==> src/rtl/fetch_stage.sv <==
// IF stage plus IF/ID pipeline register: PC, instruction latch, load-use stall,
// branch/jump/exception redirect with IF/ID flush, EPC capture and stall counter.
module fetch_stage #(
  parameter logic [31:0] RESET_VECTOR = 32'h0000_0000,
  parameter logic [31:0] EXC_VECTOR   = 32'h0000_0080
) (
  input  logic        clk,
  input  logic        reset,
  output logic [31:0] pc_out,
  input  logic [31:0] instr_in,
  input  logic        id_ex_MemRead,
  input  logic [4:0]  id_ex_rt,
  input  logic        branch_taken,
  input  logic [31:0] branch_target,
  input  logic [1:0]  Jump,
  input  logic [31:0] jr_target,
  input  logic        illOp,
  output logic [5:0]  opCode,
  output logic [5:0]  funct,
  output logic [4:0]  rs,
  output logic [4:0]  rt,
  output logic [31:0] if_id_instr,
  output logic [31:0] if_id_pc4,
  output logic        if_id_valid,
  output logic        stall,
  output logic        flush_id_ex,
  output logic [31:0] epc,
  output logic [15:0] stall_count
);

  localparam int unsigned XLEN  = 32;
  localparam int unsigned CNT_W = 16;
  localparam logic [CNT_W-1:0] CNT_MAX = '1;

  logic [XLEN-1:0]  pc, pc_plus4;
  logic [XLEN-1:0]  pc_d, instr_d, pc4_d, epc_d;
  logic             valid_d;
  logic [CNT_W-1:0] cnt_d;
  logic             uses_rs, uses_rt, hazard, exc_take;

  assign pc_out   = pc;
  assign pc_plus4 = pc + XLEN'(4);

  assign opCode = if_id_instr[31:26];
  assign funct  = if_id_instr[5:0];
  assign rs     = if_id_instr[25:21];
  assign rt     = if_id_instr[20:16];

  // Which source register fields the ID-stage instruction actually reads
  always_comb begin
    uses_rs = 1'b0;
    uses_rt = 1'b0;
    case (opCode)
      6'b000000, 6'b000100, 6'b000101, 6'b101011: begin
        uses_rs = 1'b1;
        uses_rt = 1'b1;
      end
      6'b001000, 6'b001100, 6'b001101, 6'b001110, 6'b100011: uses_rs = 1'b1;
      default: ;
    endcase
  end

  assign hazard = if_id_valid & id_ex_MemRead & (id_ex_rt != 5'd0) &
                  ((uses_rs & (rs == id_ex_rt)) | (uses_rt & (rt == id_ex_rt)));
  assign exc_take = illOp & if_id_valid;

  assign stall       = reset & hazard & ~branch_taken & ~exc_take;
  assign flush_id_ex = reset & branch_taken;

  // Next-state selection in redirect priority order
  always_comb begin
    pc_d    = pc_plus4;
    instr_d = instr_in;
    pc4_d   = pc_plus4;
    valid_d = 1'b1;
    epc_d   = epc;
    cnt_d   = stall_count;
    if (branch_taken) begin
      pc_d    = branch_target;
      instr_d = '0;
      pc4_d   = '0;
      valid_d = 1'b0;
    end else if (exc_take) begin
      pc_d    = EXC_VECTOR;
      epc_d   = if_id_pc4 - XLEN'(4);
      instr_d = '0;
      pc4_d   = '0;
      valid_d = 1'b0;
    end else if (hazard) begin
      pc_d    = pc;
      instr_d = if_id_instr;
      pc4_d   = if_id_pc4;
      valid_d = if_id_valid;
      if (stall_count != CNT_MAX) cnt_d = stall_count + CNT_W'(1);
    end else if (Jump == 2'b01 && if_id_valid) begin
      pc_d    = {if_id_pc4[31:28], if_id_instr[25:0], 2'b00};
      instr_d = '0;
      pc4_d   = '0;
      valid_d = 1'b0;
    end else if (Jump == 2'b10 && if_id_valid) begin
      pc_d    = jr_target;
      instr_d = '0;
      pc4_d   = '0;
      valid_d = 1'b0;
    end
  end

  always_ff @(posedge clk or negedge reset) begin
    if (!reset) begin
      pc          <= RESET_VECTOR;
      if_id_instr <= '0;
      if_id_pc4   <= '0;
      if_id_valid <= 1'b0;
      epc         <= '0;
      stall_count <= '0;
    end else begin
      pc          <= pc_d;
      if_id_instr <= instr_d;
      if_id_pc4   <= pc4_d;
      if_id_valid <= valid_d;
      epc         <= epc_d;
      stall_count <= cnt_d;
    end
  end

endmodule

==> config.mk <==
export PLATFORM = ihp-sg13g2
export DESIGN_NAME = fetch_stage
export DESIGN_NICKNAME = d
export VERILOG_FILES = /design/src/rtl/fetch_stage.sv
export SDC_FILE = /design/constraint.sdc
export NUM_CORES = 1
export LEC_CHECK = 0
export ABC_CLOCK_PERIOD_IN_PS = 2990
export BUFFER_PORTS_ARGS = -buffer_cell sg13g2_buf_2
export CAP_MARGIN = 20
export CORE_ASPECT_RATIO = 1.75
export CORE_UTILIZATION = 58
export DETAILED_ROUTE_END_ITERATION = 6
export PLACE_DENSITY = 0.89
export SYNTH_ARGS = -nofsm -noshare
export SYNTH_HDL_FRONTEND = slang
export SYNTH_SLANG_ARGS = --single-unit
export TNS_END_PERCENT = 50
==> constraint.sdc <==
create_clock -name clk -period 2.99 [get_ports clk]
set_clock_uncertainty 0.1 [all_clocks]
set_input_delay 0.299 -clock clk [delete_from_list [all_inputs] [get_ports clk]]
set_output_delay 0.299 -clock clk [all_outputs]
set_load 0.01 [all_outputs]
**Word level (Yosys, flattened, before mapping)**

Index checks and enable logic that the tools add are counted.

- Bitwise gates (word level): 13
- Mux-type cells: 22
- Equality and inequality tests: 14
- Add/subtract/negate cells: 3
- Reductions and logical operators: 8

Operators by type and width:

| kind | number |
|---|---|
| 2-to-1 mux 32 bit | 15 |
| adder 32 x 3 -> 32 bit, second input constant | 1 |
| subtractor 32 x 3 -> 32 bit, second input constant | 1 |
| equality test 6 x 4 -> 1 bit, second input constant | 4 |
| adder 16 x 1 -> 16 bit, second input constant | 1 |
| inequality test 16 bit, second input constant | 1 |
| equality test 6 x 3 -> 1 bit, second input constant | 2 |
| equality test 6 bit, second input constant | 2 |
| bitwise AND 1 bit | 10 |
| equality test 5 bit | 2 |
| OR reduction 9 bit | 1 |
| 2-to-1 mux 1 bit | 7 |
| zero test 6 bit | 1 |
| nonzero test 5 bit | 1 |
| AND reduction 4 bit | 1 |
| OR reduction 4 bit | 1 |
| inequality test 3 x 2 -> 1 bit, second input constant | 1 |
| equality test 2 x 1 -> 1 bit, second input constant | 1 |
| equality test 2 bit, second input constant | 1 |
| logical AND 1 bit | 2 |
| inverter 1 bit | 2 |
| AND reduction 2 bit | 1 |
| OR 1 bit | 1 |

- Logic and storage cells: 66
- Bits of input ports: 108
- Register bits after elaboration: 145

**Logic depth before layout (Yosys ltp)**

Gate-level depths: netlist (run 1).

- Depth in word-level cells: 9
- Gate-level depth with buffers: 10
- Depth with buffers taken out: 6

**Worst setup path after synthesis (run 1)**

No wires, ideal clock.

- Path kind: register to output
- Start point: reg if_id_instr[26]
- End point: out stall
- Arrival time: 1.243 ns
- Slack: 1.348 ns
- Buffers on the path: 2
- Stages on the path, launching flop included: 9
- Cell sequence: dfrbpq_1 -> nor2b_1 -> a22oi_1 -> a221oi_1 -> buf_4 -> inv_2 -> nor2_2 -> buf_4 -> and2_1

- Cells in the longest elaborated chain, start to end: 9
- Elaborated cells on any way between the ends: 20
- Classes of those cells: eq/ne (8); mux (2); bitwise (7); reduce/logical (3)

Ends and longest elaborated chain:

| what | line | text |
|---|---|---|
| start, declared | 22 | `output logic [31:0] if_id_instr,` |
| start signal, assigned | 118 | `if_id_instr <= instr_d;` |
| equality test 6 x 3 -> 1 bit (tied with other cells) | 53 | `case (opCode)` |
| OR reduction 9 bit (no source line) or OR reduction 4 bit (tied branches) | n/a |  |
| 2-to-1 mux 1 bit | 53 |  |
| bitwise AND 1 bit | 64 | `((uses_rs & (rs == id_ex_rt)) \| (uses_rt & (rt == id_ex_rt)));` |
| OR 1 bit * | 64 |  |
| bitwise AND 1 bit * | 63 | `assign hazard = if_id_valid & id_ex_MemRead & (id_ex_rt != 5'd0) &` |
| bitwise AND 1 bit * (3 in series) | 67 | `assign stall = reset & hazard & ~branch_taken & ~exc_take;` |
| end, declared | 25 | `output logic stall,` |

Mark *: on every way between the ends. The rest lies on a longest branch, timed or not.

**Worst setup path after layout (run 1)**

Ends and elaborated chain as after synthesis.

==> results of run 1 <==
## cell usage in the layout (no fill, tap or decap), types with 30 or more instances in the layout
cell	n
nand2_1	76
nor2_1	54
buf_8	33
inv_1	52
dfrbpq_1	145
xnor2_1	41
buf_2	278
nor3_1	30
a22oi_1	43
mux2_1	76
buf_1	95
nand3_1	33
and2_1	47
o21ai_1	83
## stage by stage
step	util [%]	setup WS, ns
after global placement	68.4	0.859
after floorplan	-	1.35
after detailed placement	68.4	0.798
after CTS	74.5	0.588
after global routing	74.5	0.460
final	74.5	0.576
## cell type report
class | count | area (um^2)
Sequential cell | 145 | 7100
Fill cell | 1108 | 6630
Multi-Input combinational cell | 659 | 7240
Inverter | 38 | 209
Clock inverter | 15 | 81.6
Timing Repair Buffer | 375 | 3240
Clock buffer | 49 | 1500
## layer usage
layer	vias to the layer above	global-route usage (%)	part of all wire (%)
Metal1	4047	-	-
Metal2	3876	34.7	47
Metal4	12	1.20	8.4
Metal5	-	0	0.10
Metal3	489	20.6	45
## cells by family after synthesis
family | synth area share, %
xor+xnor | 6.48
simple gates | 18.9
mux | 8.92
buf+inv | 7.24
compound gates | 12.5
flops | 45.9
## path summary, 6_finish.rpt
check,end,slack [ns],depth (start not counted)
setup / recovery,stall,0.58,8
hold / removal,pc_out[31]$_DFFE_PN0P_,0.06,3
setup reg to reg,if_id_pc4[24]$_DFFE_PN0P_,0.75,7
hold reg to reg,epc[22]$_DFFE_PN0P_,0.18,2
max in group asynchronous,epc[25]$_DFFE_PN0P_,1.81,5
min in group asynchronous,if_id_instr[29]$_DFFE_PN0P_,0.11,1
## where the power goes
part / total, uW / internal (uW) / switching, uW
Combinational: 785 / 358 / 427
Sequential: 3040 / 2900 / 139
Clock: 2300 / 1600 / 697
Total: 6120 / 4860 / 1260
## worst min-delay path, stage by stage
cell and delay [ns]:
buf_2 0.06, nand2_1 0.04, nand3_1 0.07
## state kept, by name, summed over array words and instances, names as in the netlist
signal,cells
epc,32
if_id_instr,32
if_id_pc4,32
pc_out,32
stall_count,16
if_id_valid,1
==> out/qor.yml, run 1 <==
maxSlewViolCount: 0
vias: 8424
yosys.area.top_type_share_pct: 45.9
floorplan.die.height_um: 251
num_antenna_cells: 0
slowest_delay_ns: 0.47
ys.warnings.count: 1
min_period_ns: 2.41
antenna_found_initial: 0
finalHoldViolCount: 0
final_cell_count_no_fill: 1281
relSlewSlack_pct: 78.8
crit_type: "reg -> out"
synth.most_common_cell: "dfrbpq_1"
ir_drop_mv: 5.63
violations: "fanout limit"
arrival_ns: 2.01
grt_pass1_vias: 8104
leakage_uw: 0.567
wl_metal2_um: 19200
cts_setup_buffers: 0
min_path_type: "in -> reg"
layout-drive-gt1-share_pct: 26.3
routed_wirelength_um: 41000
cts_hold_buf: 1
wl_per_cell_um: 32.0
drt_iter0_drc: 665
core_area_um2: 26000
synth_area_per_cell_um2: 16.5
dr_wl_metal4_um: 3430
post_dp_cell_area_um2: 17800
p_per_area_nw_per_um2: 316
yosys.area.top_type: "dfrbpq_1"
syn_inst: 939
clock_path_buffers: 3
drc: 0
clock-root-buffer: "buf_8"
initial_core_util_pct: 59.5
ys_seq_area_share_pct: 45.9
dieArea_um2: 39800
setup.worst_path.end_class: "output pin"
n_tap_cell: 0
fin_nets: 1376
grtUsageTotal_pct: 13.6
port_buffers: 276
critPathBufInv: 3
ioPinCount: 277
max_freq_ghz: 0.414
rsz0062_at_grt: "no"
design_area_um2: 19400
synth_area_leaders: "dfrbpq_1 46%, mux2_1 8.9%, o21ai_1 4.9%, xnor2_1 3.8%, nand2_1 3.6%"
drv_fanout: 1
setup_viol_count_final: 0
path_max_fanout: 8
total_power_uw: 6120
grt_max_degree: 17
cp-startpoint: "if_id_instr[26]$_DFFE_PN0P_"
wl_metal3_um: 18200
cts_tree: "done"
whs_ns: 0.0570
syn-cell-area_um2: 15500
cts_made_buffers: 49
finalCritPeriodShare_pct: 80.7
rows: 56
worstMarginPinSlew_ns: 0.531
vias_per_cell: 6.58
htreeDepth: 5
cts.reportedPaths.clkPinSlew_ns: 0.02
maxCapViolCount: 0
r2r-start: "if_id_instr[26]$_DFFE_PN0P_"
clk_latency_ns: 0.37
status: "finished with violations"
ys_types: 34
placed_cells: 1216
crit_slowest_cell: "a221oi_1"
hp-start: "branch_target[31]"
overflow: 0
synth-main-ff-cell: "dfrbpq_1"
required_ns: 2.59
synth_common_cells: "145 x dfrbpq_1, 83 x o21ai_1, 76 x mux2_1, 76 x nand2_1, 56 x buf_1"
grt_pass1_wl_um: 60600
post-dp-hpwl_um: 32300
ys_ff_latch: 145
dr.pass1.iters: 5
worstPathCellList: "nor2b_1, a22oi_1, a221oi_1, buf_1, inv_2, nor2_2, and2_1, buf_2"
cts_num_sinks: 145
cts-resized-gates: 0
synth_nets: 1047
start_kind: "register"
fin_setup_tns_ns: 0
ant_nets: 0
place_congestion: 0.639
area_growth_pct: 25.3
cp_top_family: "compound AO/OA/AOI/OAI gates"
die_w_um: 158
Power figures use the tool's default switching activity.
==> run 2, diff against run 1 <==
ABC_CLOCK_PERIOD_IN_PS = 2400   (was 2990)
CORE_UTILIZATION = 54   (was 58)
PLACE_DENSITY = 0.83   (was 0.89)
clock period = 2.4 ns   (was 2.99 ns; I/O delays follow)
==> out/qor.yml, run 2 (synthesis gave the netlist of run 1 again) <==
min_path_type: "in -> reg"  # unchanged
grt_pass1_wl_um: 61700  # was 60,600 um
rows: 58  # was 56
ir_drop_mv: 6.46  # was 5.63 mV
crit_slowest_cell: "dfrbpq_1"  # was a221oi_1
drt_iter0_drc: 653  # was 665
final_util_pct: 70.0  # was 74.5%
total_power_uw: 7650  # was 6120 uW
n_tap_cell: 0  # unchanged
cts.reportedPaths.clkPinSlew_ns: 0.03  # was 0.02 ns
maxCapViolCount: 0  # unchanged
clock_path_buffers: 3  # unchanged
min_period_ns: 2.23
r2r-start: "pc_out[20]$_DFFE_PN0P_"  # was if_id_instr[26]$_DFFE_PN0P_
grt_pass1_vias: 8134  # was 8,104
cp_top_family: "buffers and inverters"  # was compound AO/OA/AOI/OAI gates
ant_nets: 0  # unchanged
max_freq_ghz: 0.449
fin_nets: 1386  # was 1,376
worstMarginPinSlew_ns: 0.485  # was 0.531 ns
setup_ws_ns: 0.172  # was 0.576 ns
top_layer: "Metal5"  # unchanged
reg2reg_slack_ns: 0.38  # was 0.75 ns
clk_latency_ns: 0.37  # about the same
cp_common_cell: "buf_1"
slowest_delay_ns: 0.28  # was 0.47 ns
layout-drive-gt1-share_pct: 27.0  # was 26.3%
rr_endpoint: "pc_out[28]$_DFFE_PN0P_"  # was if_id_pc4[24]$_DFFE_PN0P_
final_cell_count_no_fill: 1291  # was 1,281
worstHoldPathCells: 3  # unchanged
dr_wl_metal4_um: 3400  # was 3430 um
relSlewSlack_pct: 80.6  # was 78.8%
worstPathCellList: "buf_1, nand4_1, a221oi_1, buf_1, inv_2, nor2_2, and2_1, buf_2"  # was nor2b_1, a22oi_1, a221oi_1, buf_1, inv_2, nor2_2, and2_1, buf_2
drv_fanout: 1  # unchanged
initial_core_util_pct: 55.5  # was 59.5%
area_growth_pct: 26.2  # was 25.3%
wl_metal2_um: 20200  # was 19,200 um
place_congestion: 0.602  # was 0.639
cts_made_buffers: 49  # unchanged
fillers: 1353  # was 1,108
dieArea_um2: 42200  # was 39,800 um^2
crit_type: "reg -> out"  # unchanged
final_cell_mix: "287 x buf_2, 145 x dfrbpq_1, 91 x buf_1"  # was 278 x buf_2, 145 x dfrbpq_1, 95 x buf_1
finalHoldViolCount: 0  # unchanged
num_antenna_cells: 0  # unchanged
cts_num_sinks: 145  # unchanged
grtUsageTotal_pct: 13.3  # was 13.6%
wl_per_cell_um: 32.3  # was 32.0 um
whs_endpoint: "if_id_instr[21]$_DFFE_PN0P_"  # was pc_out[31]$_DFFE_PN0P_
core_area_um2: 27900  # was 26,000 um^2
grt_max_degree: 17  # unchanged
path_max_fanout: 8  # unchanged
layout_commonest_cell: "buf_2"  # unchanged
clock-root-buffer: "buf_8"  # unchanged
setup.worst_path.end_class: "output pin"  # unchanged
die_w_um: 163  # was 158 um
vias: 8241  # was 8,424
hp-start: "instr_in[21]"  # was branch_target[31]
fin_setup_tns_ns: 0  # unchanged
dp_slack_ns: 0.350  # was 0.798 ns
setup_viol_count_final: 0  # unchanged
critPathBufInv: 4  # was 3
post-dp-hpwl_um: 33600  # was 32,300 um
overflow: 0  # unchanged
multi_input_area_um2: 7250  # was 7240 um^2
cts_tree: "done"  # unchanged
floorplan.die.height_um: 259  # was 251 um
dr.pass1.iters: 4  # was 5
htreeDepth: 5  # unchanged
finalCritPeriodShare_pct: 92.8
rsz0062_at_grt: "no"  # unchanged
port_buffers: 276  # unchanged
ff_latch_area_um2: 7100  # unchanged
status: "finished with violations"  # unchanged
antenna_found_initial: 0  # unchanged
r2r_cells: 6  # was 7
start_kind: "register"  # unchanged
wl_metal3_um: 18000  # was 18,200 um
required_ns: 2.06  # was 2.59 ns
vias_per_cell: 6.38  # was 6.58
p_per_area_nw_per_um2: 392  # was 316 nW/um^2
drc: 0  # unchanged
arrival_ns: 1.89  # was 2.01 ns
routed_wirelength_um: 41700  # was 41,000 um
placed_cells: 1223  # was 1,216
violations: "fanout limit"  # unchanged
ioPinCount: 277  # unchanged
maxSlewViolCount: 0  # unchanged
leakage_uw: 0.658  # was 0.567 uW
==> run 2: cell type report <==
| class | instances | share of cell area (%) |
|---|---|---|
| clock buffer | 49 | 7.71 |
| clock inverter | 15 | 0.418 |
| inverter | 38 | 1.07 |
| multi-input combinational | 659 | 37.1 |
| sequential | 145 | 36.4 |
| timing repair buffer | 385 | 17.3 |
==> run 2: worst max path at each step <==
stage | cells after the start | to | slack (ns) | from
3_3_place_gp | 9 | stall_count[7]$_DFFE_PN0P_ | 0.45 | id_ex_rt[2]
6_report | 8 | stall | 0.17 | if_id_valid$_DFFE_PN0P_
3_5_place_dp | 9 | stall_count[5]$_DFFE_PN0P_ | 0.35 | id_ex_rt[2]
4_1_cts | 7 | stall | 0.03 | if_id_instr[19]$_DFFE_PN0P_
2_1_floorplan | 8 | stall | 0.82 | if_id_instr[26]$_DFFE_PN0P_
5_1_grt | 8 | stall | 0.06 | if_id_valid$_DFFE_PN0P_
==> run 2: worst register-to-register path: cells and delay by family (launching register included) <==
family             cells  stage delay (ns)
DFF                    1             0.27
and+or+nand+nor        4             1.26
AOI/OAI and AO/OA      2             0.26
==> run 2: per-stage QoR <==
step | instance area (um^2) | hold WS [ns]
2_1_floorplan | 15500 | 0.187
3_3_place_gp | 17900 | 0.171
3_5_place_dp | 17900 | 0.175
4_1_cts | 19500 | 0.00142
5_1_grt | 19500 | 0.000185
6_report | 19500 | 0.0276
==> run 2: repair_timing <==
item,4_1_cts,5_1_grt
hold buffers,2,2
resized for setup,0,1
setup buffers,0,0
hold endpoints to repair,2,2
setup endpoints to repair,0,1
==> run 2: where the power goes <==
part	internal, uW	switching, uW
Combinational	450	525
Sequential	3610	179
Clock	1990	891
Total	6060	1600
==> run 2: routing by layer <==
layer | vias to the layer above | track usage [%]
Metal4 | 6 | 1.75
Metal1 | 4051 | -
Metal5 | - | 0
Metal3 | 408 | 19.7
Metal2 | 3776 | 33.4
==> run 3, diff against run 2 <==
CORE_UTILIZATION = 51   (was 54)
PLACE_DENSITY = 0.79   (was 0.83)
==> out/qor.yml, run 3 (synthesis gave the netlist of run 1 again) <==
status: "finished with violations"  # unchanged
violations: "fanout limit"  # unchanged
layout_commonest_cell: "buf_2"  # unchanged
setup_viol_count_final: 0  # unchanged
max_freq_ghz: 0.450  # was 0.449 GHz
rows: 60  # was 58
cts_setup_buffers: 0  # unchanged
grt_pass1_vias: 7988  # was 8,134
crit_slowest_cell: "buf_1"  # was dfrbpq_1
dieArea_um2: 44200  # was 42,200 um^2
relSlewSlack_pct: 79.3  # was 80.6%
cp_common_cell: "buf_1"  # unchanged
vias: 8070  # was 8,241
dr.pass1.iters: 5  # was 4
ir_drop_mv: 5.54  # was 6.46 mV
path_max_fanout: 7  # was 8
die_w_um: 167  # was 163 um
ioPinCount: 277  # unchanged
cts_num_sinks: 145  # unchanged
overflow: 0  # unchanged
clock-root-buffer: "buf_8"  # unchanged
initial_core_util_pct: 52.0  # was 55.5%
clk_latency_ns: 0.37  # about the same
antenna_found_initial: 0  # unchanged
num_antenna_cells: 0  # unchanged
maxCapViolCount: 0  # unchanged
floorplan.die.height_um: 265  # was 259 um
min_path_type: "in -> reg"  # unchanged
grt_pass1_wl_um: 58200  # was 61,700 um
finalHoldViolCount: 0  # unchanged
worstMarginPinSlew_ns: 0.520  # was 0.485 ns
fin_setup_tns_ns: 0  # unchanged
wl_per_cell_um: 30.1  # was 32.3 um
drc: 0  # unchanged
rsz0062_at_grt: "no"  # unchanged
cts_made_buffers: 49  # unchanged
critPathBufInv: 4  # unchanged
cp_top_family: "buffers and inverters"  # unchanged
vias_per_cell: 6.23  # was 6.38
clock_path_buffers: 3  # unchanged
reg2reg_slack_ns: 0.40  # was 0.38 ns
maxSlewViolCount: 0  # unchanged
leakage_uw: 0.764  # was 0.658 uW
grtUsageTotal_pct: 11.8  # was 13.3%
grt_max_degree: 17  # unchanged
final_cell_mix: "284 x buf_2, 145 x dfrbpq_1, 93 x buf_1"  # was 287 x buf_2, 145 x dfrbpq_1, 91 x buf_1
drt_iter0_drc: 491  # was 653
finalCritPeriodShare_pct: 92.5  # was 92.8%
p_per_area_nw_per_um2: 388  # was 392 nW/um^2
setup.worst_path.end_class: "output pin"  # unchanged
crit_type: "reg -> out"  # unchanged
rr_endpoint: "pc_out[18]$_DFFE_PN0P_"  # was pc_out[28]$_DFFE_PN0P_
worstHoldPathCells: 3  # unchanged
fin_nets: 1391  # was 1,386
drv_fanout: 1  # unchanged
htreeDepth: 5  # unchanged
hp-start: "instr_in[16]"  # was instr_in[21]
post-dp-hpwl_um: 31300  # was 33,600 um
routed_wirelength_um: 39000  # was 41,700 um
r2r-start: "if_id_valid$_DFFE_PN0P_"  # was pc_out[20]$_DFFE_PN0P_
ant_nets: 0  # unchanged
whs_endpoint: "if_id_instr[16]$_DFFE_PN0P_"  # was if_id_instr[21]$_DFFE_PN0P_
min_period_ns: 2.22  # was 2.23 ns
r2r_cells: 9  # was 6
place_congestion: 0.606  # was 0.602
layout-drive-gt1-share_pct: 26.5  # was 27.0%
final_util_pct: 66.0  # was 70.0%
arrival_ns: 1.88  # was 1.89 ns
port_buffers: 276  # unchanged
cts.reportedPaths.clkPinSlew_ns: 0.03  # about the same
worstPathCellList: "buf_1, a21oi_2, nand4_1, a221oi_1, buf_1, inv_2, nor2_2, and2_1, buf_2"  # was buf_1, nand4_1, a221oi_1, buf_1, inv_2, nor2_2, and2_1, buf_2
required_ns: 2.06  # about the same
core_area_um2: 29700  # was 27,900 um^2
slowest_delay_ns: 0.24  # was 0.28 ns
area_growth_pct: 26.8  # was 26.2%
n_tap_cell: 0  # unchanged
cts_tree: "done"  # unchanged
start_kind: "register"  # unchanged
==> run 3: what timing repair did <==
action	in CTS	in global routing
setup endpoints to repair	0	1
hold buffers	3	9
gates resized for setup	0	1
endpoints found under the hold margin	3	9
==> run 3: worst reg2reg max path, stage by stage (launching register included) <==
cell,delay (ns)
dfrbpq_1,0.22
buf_1,0.13
a21oi_2,0.13
nand4_1,0.14
a221oi_1,0.11
buf_1,0.24
nand3_1,0.35
buf_1,0.24
a21o_1,0.16
o21ai_1,0.04
==> run 3: power breakdown <==
group,total [uW],switching (uW),internal [uW]
logic,962,505,457
clock network,2870,880,1990
registers,3780,170,3610
==> run 3: final cells by class <==
class | count | area [um^2]
clock buffer | 49 | 1500
clock inverter | 15 | 81.6
fill | 1505 | 10100
inverter | 38 | 209
multi-input combinational | 659 | 7250
sequential | 145 | 7100
timing repair buffer | 390 | 3460
==> run 3: how the worst max path moves through the flow <==
stage,slack (ns),start,end,cells after the start
floorplan,0.82,if_id_instr[26]$_DFFE_PN0P_,stall,8
global placement,0.43,id_ex_rt[2],stall_count[7]$_DFFE_PN0P_,9
detailed placement,0.36,id_ex_rt[4],stall_count[5]$_DFFE_PN0P_,9
CTS,0.1,if_id_instr[20]$_DFFE_PN0P_,stall,7
global route,0.03,if_id_instr[20]$_DFFE_PN0P_,stall,7
finish,0.18,if_id_valid$_DFFE_PN0P_,stall,9
==> run 3: metrics by stage <==
stage | cells | area (um^2) | setup WS (ns) | hold slack, ns | total power, uW
2_1_floorplan | 939 | 15500 | 0.817 | 0.187 | 4300
3_3_place_gp | 1220 | 17800 | 0.429 | 0.170 | 4730
3_5_place_dp | 1220 | 17800 | 0.355 | 0.176 | 4760
4_1_cts | 1287 | 19500 | 0.0975 | 0.00418 | 7630
5_1_grt | 1296 | 19600 | 0.0341 | 0.00228 | 7880
6_report | 1296 | 19600 | 0.179 | 0.0277 | 7620
==> run 3: layer usage <==
metal	part of all wire, %	GRT usage [%]	vias up	wire length, um
Metal5	0.041	0	-	16
Metal2	48	29.5	3714	18900
Metal3	46	18.4	291	17800
Metal1	-	-	4063	-
Metal4	5.8	0.659	2	2240
